<file path="src/rtl/unary_add_pkg.sv">
// Shared types and helpers for the N-input unary adder.
// Holds the FSM state encoding and the ones-count function.
package unary_add_pkg;

    typedef enum logic [1:0] {
        IDLE,
        ACCUM,
        EMIT,
        DONE
    } state_t;

    localparam int MAX_IN = 64;

    function automatic int pc_width(input int n);
        return $clog2(n + 1);
    endfunction

    // Zero-extended input; callers narrow the result to pc_width(NUM_IN).
    function automatic int unsigned popcount(
        input logic [MAX_IN-1:0] bits
    );
        int unsigned n;
        n = 0;
        for (int i = 0; i < MAX_IN; i++) begin
            n = n + 32'(bits[i]);
        end
        return n;
    endfunction

endpackage

</file>
<file path="src/rtl/unary_add_nch_popcount.sv">
// Combinational ones-count of the NUM_IN input stream bits.
// Thin wrapper around the package popcount function.
module unary_popcount
    import unary_add_pkg::*;
#(
    parameter int NUM_IN = 2,
    parameter int PC_W   = pc_width(NUM_IN)
) (
    input  logic [NUM_IN-1:0] din,
    output logic [PC_W-1:0]   ones
);

    logic [MAX_IN-1:0] ext;

    always_comb begin
        ext             = '0;
        ext[NUM_IN-1:0] = din;
    end

    assign ones = PC_W'(popcount(ext));

endmodule

</file>
<file path="src/rtl/unary_add_nch.sv">
// N-input unary adder: counts ones into a saturating accumulator,
// then replays the total as a thermometer stream on dout.
module unary_add_nch
    import unary_add_pkg::*;
#(
    parameter int NUM_IN = 2,
    parameter int CNT_W  = 5
) (
    input  logic              clk,
    input  logic              rst,
    input  logic              en,
    input  logic              read_or_write,
    input  logic [NUM_IN-1:0] din,
    output logic              dout,
    output logic              C,
    output logic              done,
    output logic              busy,
    output logic [CNT_W-1:0]  count
);

    localparam int PC_W  = pc_width(NUM_IN);
    localparam int SUM_W = ((CNT_W > PC_W) ? CNT_W : PC_W) + 1;
    localparam logic [SUM_W-1:0] CNT_MAX =
        {{(SUM_W-CNT_W){1'b0}}, {CNT_W{1'b1}}};

    state_t state_q;
    state_t state_d;

    logic [CNT_W-1:0] count_q;
    logic [CNT_W-1:0] count_d;
    logic [CNT_W-1:0] rem_q;
    logic [CNT_W-1:0] rem_d;
    logic             c_q;
    logic             c_d;
    logic             dout_q;
    logic             dout_d;
    logic             done_q;
    logic             done_d;

    logic [PC_W-1:0]  ones;
    logic [CNT_W-1:0] acc_base;
    logic [SUM_W-1:0] sum;
    logic             sat;
    logic [CNT_W-1:0] acc_cnt;

    unary_popcount #(
        .NUM_IN (NUM_IN),
        .PC_W   (PC_W)
    ) u_popcount (
        .din  (din),
        .ones (ones)
    );

    // A fresh read phase (from IDLE or DONE) starts from zero.
    assign acc_base = (state_q == ACCUM) ? count_q : '0;
    assign sum = {{(SUM_W-CNT_W){1'b0}}, acc_base}
               + {{(SUM_W-PC_W){1'b0}}, ones};
    assign sat     = (sum > CNT_MAX);
    assign acc_cnt = sat ? {CNT_W{1'b1}} : sum[CNT_W-1:0];

    always_comb begin
        state_d = state_q;
        count_d = count_q;
        c_d     = c_q;
        rem_d   = rem_q;
        dout_d  = 1'b0;
        done_d  = 1'b0;
        unique case (1'b1)
            (state_q == IDLE),
            (state_q == DONE): begin
                if (!read_or_write) begin
                    state_d = ACCUM;
                    count_d = acc_cnt;
                    c_d     = sat;
                end
            end
            (state_q == ACCUM): begin
                if (read_or_write) begin
                    rem_d   = count_q;
                    state_d = EMIT;
                end else begin
                    count_d = acc_cnt;
                    c_d     = c_q | sat;
                end
            end
            (state_q == EMIT): begin
                if (rem_q != '0) begin
                    dout_d = 1'b1;
                    rem_d  = rem_q - CNT_W'(1);
                end else begin
                    done_d  = 1'b1;
                    state_d = DONE;
                end
            end
            default: begin
                state_d = IDLE;
            end
        endcase
    end

    always_ff @(posedge clk) begin
        if (rst) begin
            state_q <= IDLE;
            count_q <= '0;
            rem_q   <= '0;
            c_q     <= 1'b0;
            dout_q  <= 1'b0;
            done_q  <= 1'b0;
        end else if (en) begin
            state_q <= state_d;
            count_q <= count_d;
            rem_q   <= rem_d;
            c_q     <= c_d;
            dout_q  <= dout_d;
            done_q  <= done_d;
        end else begin
            done_q  <= 1'b0;
        end
    end

    assign dout  = dout_q;
    assign C     = c_q;
    assign done  = done_q;
    assign busy  = (state_q == EMIT);
    assign count = count_q;

endmodule

</file>
<file path="config.mk">
export PLATFORM = asap7
export DESIGN_NAME = unary_add_nch
export DESIGN_NICKNAME = d
export VERILOG_FILES = /design/src/rtl/unary_add_pkg.sv /design/src/rtl/unary_add_nch_popcount.sv /design/src/rtl/unary_add_nch.sv
export SDC_FILE = /design/constraint.sdc
export NUM_CORES = 1
export LEC_CHECK = 0
export BUFFER_PORTS_ARGS = -buffer_cell BUFx2_ASAP7_75t_R
export CORE_UTILIZATION = 47
export CORNER = BC
export DETAILED_ROUTE_END_ITERATION = 8
export GPL_TIMING_DRIVEN = 0
export PLACE_DENSITY_LB_ADDON = 0.1
export SLEW_MARGIN = 25
export SYNTH_ARGS = -nofsm -noshare
export SYNTH_HDL_FRONTEND = slang
export SYNTH_SLANG_ARGS = --single-unit
export TNS_END_PERCENT = 20
</file>
<file path="constraint.sdc">
# times in ps, capacitances in fF
create_clock -name clk -period 467 [get_ports clk]
set_clock_uncertainty 10 [all_clocks]
set_input_delay 23.35 -clock clk [delete_from_list [all_inputs] [get_ports clk]]
set_output_delay 23.35 -clock clk [all_outputs]
set_load 1 [all_outputs]
</file>
==> results of run 1 <==
state kept, by name, summed over array words and instances (netlist names):
register and flops:
C 1, dout 1, rem_q 5, state_q 2
count 5, done 1
synth_stat cells (all sizes together):
cell type | count | area share, %
AO22 | 1 | 0.93
AND3 | 7 | 4.3
BUF | 6 | 4.3
AND4 | 4 | 2.9
AOI21 | 4 | 3.3
OR2 | 1 | 0.62
OR3 | 5 | 3.2
NOR2 | 6 | 3.7
NAND2 | 6 | 3.7
NAND3 | 1 | 1.1
INV | 18 | 6.1
OR5 | 1 | 0.82
OA211 | 4 | 3.3
AOI221 | 2 | 2.9
OA31 | 3 | 4.6
AO32 | 4 | 3.3
AO221 | 4 | 4.1
OA21 | 5 | 3.6
AOI211 | 2 | 2.5
AO21 | 5 | 3.1
DFFHQN | 15 | 31
OAI21 | 2 | 1.6
FA | 1 | 1.4
AND2 | 2 | 1.2
AND5 | 3 | 2.5
power by group:
group          internal [uW]  total (uW)  switching, uW
sequential              50.3        51.8           1.44
clock                   23.1        40.6           17.5
combinational           9.93        22.5           12.6
critical path, stage by stage, from the launching register on:
cell and delay [ps]:
DFFHQNx1 43, BUFx3 23, OR3x1 26, FAx1 33, AND4x1 36, AND3x1 28, OA31x2 25
cell families (layout without fill, tap and decap cells):
family / after synthesis / after routing / share of synthesized area, %
buffers and inverters: 24 / 42 / 10.4
DFF: 15 / 15 / 30.9
adders and majority gates: 1 / 1 / 1.44
AOI/OAI and AO/OA: 36 / 36 / 33.2
and+or+nand+nor: 36 / 36 / 24.1
repair_timing:
action                                 CTS  global route
hold buffers                             2             0
endpoints found under the hold margin    5             0
setup buffers                            0             0
through the flow:
stage	hold WS, ps	cells	cell area (um2)	utilization (%)	worst slack, ps
3_5_place_dp	32.6	164	16.2	55.0	233
2_1_floorplan	29.3	112	14.2	-	244
6_report	5.97	170	16.8	57.1	232
5_1_grt	6.01	170	16.8	57.1	227
4_1_cts	6.18	170	16.8	57.1	233
3_3_place_gp	32.5	164	16.2	55.0	232
final cells by class:
type / instances / area, um2
Tap cell: 40 / 1.17
Clock buffer: 4 / 0.452
Buffer: 6 / 0.612
Sequential cell: 15 / 4.37
Timing Repair Buffer: 14 / 1.02
Multi-Input combinational cell: 73 / 8.33
Fill cell: 156 / 12.6
Inverter: 18 / 0.860
per-layer routing:
metal  vias to the layer above  share of wire, %
M4                          12               8.6
M6                           0                 0
M5                           0               3.4
M3                          67                48
M2                         576                40
M1                         444                 -
M7                           -                 0
worst paths after layout:
| path | start | endpoint | depth (start not counted) |
|---|---|---|---|
| max | state_q[0] | count[2] | 6 |
| min | rst | count[4] | 3 |
| max reg2reg | state_q[0] | count[2] | 6 |
| min reg2reg | count[4] | count[4] | 2 |
==> results.toml, run 1 <==
[run_status]
status = "complete, no violations"

[place]
dpl.hpwl_um = 199
gp_congestion = 0.478
numPortBuffers = 12

[min_path]
hp-class = "in -> reg"

[clocking]
insertion_delay_ps = 33
clkSinkCount = 15
ctsResizeCount = 0
numCtsBuffers = 3
path_clk_slew_ps = 22
cts_tree = "built"
htree_levels = 1
clockBufferDepth = 2
clockRootBuffer = "BUFx2"

[global_route]
overflow = 0
grt_max_degree = 11
busiest_layer = "M2"
grt_util_all_layers_pct = 6.35
grt_pass1_wl_um = 473
grt_use_m3_pct = 11.1
grt_pass1_vias = 1046
m4_usage_pct = 1.89
gr-usage-m2_pct = 15.7

[setup_path]
reg2reg_slack_ps = 232
crit_fanout = 10
cp-start-kind = "flip-flop"
cp-end-kind = "flip-flop"
crit_type = "reg -> reg"
arrival_ps = 251
crit_required_ps = 483

[drt]
vias = 1099
vias_per_cell = 6.46
routed-wl-m4_um = 23
drt-total-wl_um = 267
first_pass_iters = 3
m2_length_um = 106
wl_m3_um = 128
drcViolationCount = 0
avgRoutedWirePerCell_um = 1.57
ant_nets = 0
drtIter0Drc = 89

[sta]
fin_crit_sh_pct = 50.3
max_freq_ghz = 4.26
worstMarginPinSlew_ps = 60.2
setup_viol = 0
finalMaxSlewViolations = 0
finalCriticalPeriod_ps = 235
finalSetupTns_ps = 0
slew_headroom_pct = 81.2
rsz0062_at_grt = "false"
hold_violations = 0

[layout]
synthToLayoutAreaGrowth_pct = 18.6
final_cell_mix = "19 x BUFx2, 15 x DFFHQNx1, 14 x INVx1, 7 x AND3x1"
layout.nets = 138
diodes = 0
final_common_cell = "BUFx2"
drive_gt1_share_pct = 33.8

[die]
io_pins = 15
initial_core_util_pct = 48.1
die_x_um = 7.49
die_height_um = 7.49
die_area_um2 = 56.1
coreArea_um2 = 29.5
row_count = 20

[logic_synthesis]
synth.distinct_cells = 30
synth.cell_area_um2 = 14.2
syn_nets = 119
seq_area_frac_synth_pct = 30.9
ys_warn_count = 1
synth-seq-cells = 15
synthCells = 112
synth.avg_cell_area_um2 = 0.127

[job]
drv_cap = 0

[power_and_ir_drop]
finalPower_uw = 115
power_density_nw_per_um2 = 6840
p_leak_uw = 0.0100
ir_drop_uv = 2880
Power figures use the tool's default switching activity.
==> run 2, diff against run 1 <==
- clock period: 467 -> 220 ps (I/O delays scaled with it)
==> results.toml, run 2 (synthesized netlist as in run 1, its figures left out) <==
[clocking]
numCtsBuffers = 3
cts_tree = "built"
clockRootBuffer = "BUFx2"
insertion_delay_ps = 32
clockBufferDepth = 2
htree_levels = 1
clkSinkCount = 15
path_clk_slew_ps = 20

[global_route]
grt_pass1_vias = 1120
grt_pass1_wl_um = 483
grt_util_all_layers_pct = 6.42
grt_max_degree = 11
overflow = 0

[setup_path]
critical-path-slowest-cell = "DFFHQNx1"
cp-end-kind = "flip-flop"
arrival_ps = 230
crit_required_ps = 235
crit_fanout = 5
path_cells = "BUFx6f > OR3x1 > FAx1 > AND4x1 > AND3x4 > OA31x2"
crit_type = "reg -> reg"
critPathMaxStageDelay_ps = 45
cp-start-kind = "flip-flop"
path_buf_inv = 1
crit_family = "simple AND/OR/NAND/NOR gates"

[drt]
drcViolationCount = 0
avgRoutedWirePerCell_um = 1.58
routed-wl-m4_um = 15
first_pass_iters = 4
vias = 1173
drt-total-wl_um = 286
m2_length_um = 113
vias_per_cell = 6.48
ant_nets = 0
drtIter0Drc = 4
wl_m3_um = 146

[sta]
max_freq_ghz = 4.64
setup_ws_ps = 4.38
finalCriticalPeriod_ps = 216
hold_violations = 0
worstMarginPinSlew_ps = 55.9
finalMaxSlewViolations = 0
fin_crit_sh_pct = 98.0
setup_viol = 0
hold_slack_ps = 1.93
slew_headroom_pct = 82.5

[die]
initial_core_util_pct = 48.1
io_pins = 15
die_area_um2 = 56.1
coreArea_um2 = 29.5
row_count = 20
die_x_um = 7.49
die_height_um = 7.49

[min_path]
hp-class = "in -> reg"

[power_and_ir_drop]
ir_drop_uv = 5970
power_density_nw_per_um2 = 12500
finalPower_uw = 224
p_leak_uw = 0.0110

[layout]
synthToLayoutAreaGrowth_pct = 26.6
diodes = 0
nFillCells = 177
final_cell_mix = "23 x BUFx2, 15 x DFFHQNx1, 14 x INVx1, 9 x BUFx3"
final_area_um2 = 17.9
final_common_cell = "BUFx2"
layout.nets = 149
drive_gt1_share_pct = 40.4

[place]
dpl_cell_area_um2 = 16.3
dpl.hpwl_um = 210
numPortBuffers = 12
gp_congestion = 0.467
pre_cts_ws_ps = -9.03

[run_status]
status = "complete, no violations"

[job]
drv_cap = 0
run 2: cell types whose count changed in the layout (fill, tap and decap cells not counted), sizes merged:
cell  delta
BUF     +11
run 2: final timing paths:
| kind | start | end | slack (ps) | depth (start not counted) |
|---|---|---|---|---|
| max reg2reg | state_q[0] | count[2] | 4 | 6 |
| max | state_q[0] | count[2] | 4 | 6 |
| min reg2reg | count[4] | count[4] | 39 | 2 |
| min | rst | count[3] | 2 | 4 |
run 2: final cells by class:
| type | count | area [um2] | share of cell area (%) |
|---|---|---|---|
| inverters | 18 | 0.889 | 4.96 |
| repair buffers | 25 | 1.94 | 10.8 |
| well taps | 40 | 1.17 | 6.50 |
| flip-flops and latches | 15 | 4.37 | 24.4 |
| plain buffers | 6 | 0.671 | 3.74 |
| clock buffers | 4 | 0.292 | 1.62 |
| multi-input cells | 73 | 8.62 | 48.0 |
run 2: repair_timing:
| item | CTS | global route |
|---|---|---|
| hold endpoints to repair | 10 | 0 |
| setup buffers | 4 | 4 |
| endpoints found under the setup margin | 4 | 5 |
| hold buffers | 5 | 0 |
| pin swaps | 2 | 4 |
| gates resized for setup | 1 | 2 |
run 2: tightest hold or removal path, delay by kind of cell:
family | cells | cell delay, ps
buffers and inverters | 2 | 26
AOI/OAI and AO/OA | 2 | 19
run 2: through the flow:
step	cells	setup TNS [ps]	util [%]
floorplan	112	0	-
global placement	164	-35.0	55.2
detailed placement	164	-30.7	55.2
CTS	177	0	58.8
global route	181	-0.740	60.9
finish	181	0	60.9
run 2: report_power, final:
group / internal, uW / switching, uW
sequential: 107 / 3.15
combinational: 26.6 / 29.4
clock: 24.3 / 33.7
total: 158 / 66.2
run 2: per-layer routing:
layer  track usage [%]  vias up  part of all wire, %
M7                   0        -                    0
M6                   0        0                    0
M5                2.00        0                  3.8
M4                1.96       13                  5.2
M3                13.5       51                   51
M2                13.6      643                   40
M1                   -      466                    -
==> run 3, diff against run 2 <==
- CELL_PAD_IN_SITES_DETAIL_PLACEMENT: unset -> 0
- CELL_PAD_IN_SITES_GLOBAL_PLACEMENT: unset -> 1
- CORE_UTILIZATION: 47 -> 25
==> results.toml, run 3 (synthesized netlist as in run 1, its figures left out) <==
[run_status]
status = "complete, no violations"

[setup_path]
arrival_ps = 231
cp-end-kind = "flip-flop"
crit_type = "reg -> reg"
cp-start-kind = "flip-flop"
worstRegToRegCells = 7
crit_required_ps = 237
crit_fanout = 10
reg2reg_slack_ps = 6
r2r_start = "state_q[0]"
timing.rr.end = "count[2]"

[clocking]
cts_tree = "built"
numCtsBuffers = 3
htree_levels = 1
clockBufferDepth = 2
insertion_delay_ps = 34
clockRootBuffer = "BUFx2"
clkSinkCount = 15
path_clk_slew_ps = 24

[place]
gp_congestion = 0.489
numPortBuffers = 12
dpl.hpwl_um = 243

[layout]
final_cell_mix = "22 x BUFx2, 15 x DFFHQNx1, 14 x INVx1"
layout.nets = 146
drive_gt1_share_pct = 38.4
diodes = 0
synthToLayoutAreaGrowth_pct = 26.8
final_common_cell = "BUFx2"

[die]
die_x_um = 9.53
die_area_um2 = 90.8
initial_core_util_pct = 26.1
row_count = 27
coreArea_um2 = 54.3
io_pins = 15
die_height_um = 9.53

[sta]
hold_slack_ps = 1.33
max_freq_ghz = 4.68
finalCriticalPeriod_ps = 214
rsz0062_at_grt = "false"
worstMarginPinSlew_ps = 51.2
slew_headroom_pct = 84.0
finalMaxSlewViolations = 0
fin_crit_sh_pct = 97.2
hold_violations = 0
finalSetupTns_ps = 0
setup_viol = 0

[global_route]
grt_pass1_wl_um = 527
grt_util_all_layers_pct = 4.74
grt_pass1_vias = 1084
grt_max_degree = 11
overflow = 0

[drt]
ant_nets = 0
drt-total-wl_um = 325
first_pass_iters = 3
avgRoutedWirePerCell_um = 1.69
drtIter0Drc = 26
vias_per_cell = 6.07
drcViolationCount = 0
vias = 1165

[power_and_ir_drop]
power_density_nw_per_um2 = 13900
ir_drop_uv = 3150
p_leak_uw = 0.0108

[min_path]
min-delay-start = "rst"
hp-class = "in -> reg"
holdPathStages = 4
holdPathEnd = "count[3]"

[job]
drv_cap = 0
-- run 3: cell types whose count changed in the layout (fill, tap and decap cells not counted), sizes merged --
| cell | before | now |
|---|---|---|
| BUF | 35 | 32 |
-- run 3: critical path: stages (launching register included) --
cell and delay (ps):
DFFHQNx1 43, BUFx6f 19, OR3x1 24, FAx1 16, BUFx3 19, AND4x1 27
AND3x2 26, OA31x2 20
-- run 3: worst max path at each step --
stage,from,end,slack (ps),cells after the start
finish,state_q[0],count[2],6,7
global route,state_q[1],count[2],2,8
CTS,state_q[1],count[2],0.4,8
detailed placement,state_q[0],count[2],-11,6
global placement,state_q[0],count[0],-11,6
floorplan,state_q[0],count[0],2,6
-- run 3: cell type report --
cell class / count / area, um2
Buffer: 6 / 0.671
Clock buffer: 4 / 0.452
Fill cell: 283 / 36.3
Inverter: 18 / 0.889
Multi-Input combinational cell: 73 / 8.34
Sequential cell: 15 / 4.37
Tap cell: 54 / 1.57
Timing Repair Buffer: 22 / 1.68
-- run 3: metrics by stage --
stage	instance area, um2	instances	power [uW]	utilization [%]	worst slack, ps
after floorplan	14.2	112	153	-	1.61
after global placement	16.7	178	163	30.7	-11.5
after detailed placement	16.7	178	163	30.7	-11.2
after CTS	17.7	190	250	32.7	0.370
after global routing	18.0	192	256	33.1	1.93
final	18.0	192	250	33.1	6.20
-- run 3: where the power goes --
part	internal, uW	switching (uW)
Clock	49.0	37.5
Sequential	107	2.99
Combinational	24.8	28.8
Total	181	69.3
-- run 3: metal layers --
| metal | up-vias | wire length, um | global-route usage (%) | share of wire (%) |
|---|---|---|---|---|
| M1 | 460 | - | - | - |
| M2 | 631 | 130 | 10.3 | 40 |
| M3 | 63 | 162 | 9.35 | 50 |
| M4 | 11 | 23 | 1.75 | 7.1 |
| M5 | 0 | 9 | 1.58 | 2.8 |
| M6 | 0 | 0 | 0 | 0 |
| M7 | - | 0 | 0 | 0 |
-- run 3: timing repair --
| item | 4_1_cts | 5_1_grt |
|---|---|---|
| pin swaps | 1 | 0 |
| setup buffers | 3 | 2 |
| gates resized for setup | 0 | 2 |
| hold buffers | 5 | 0 |
| endpoints found under the hold margin | 10 | 0 |
| endpoints found under the setup margin | 4 | 4 |
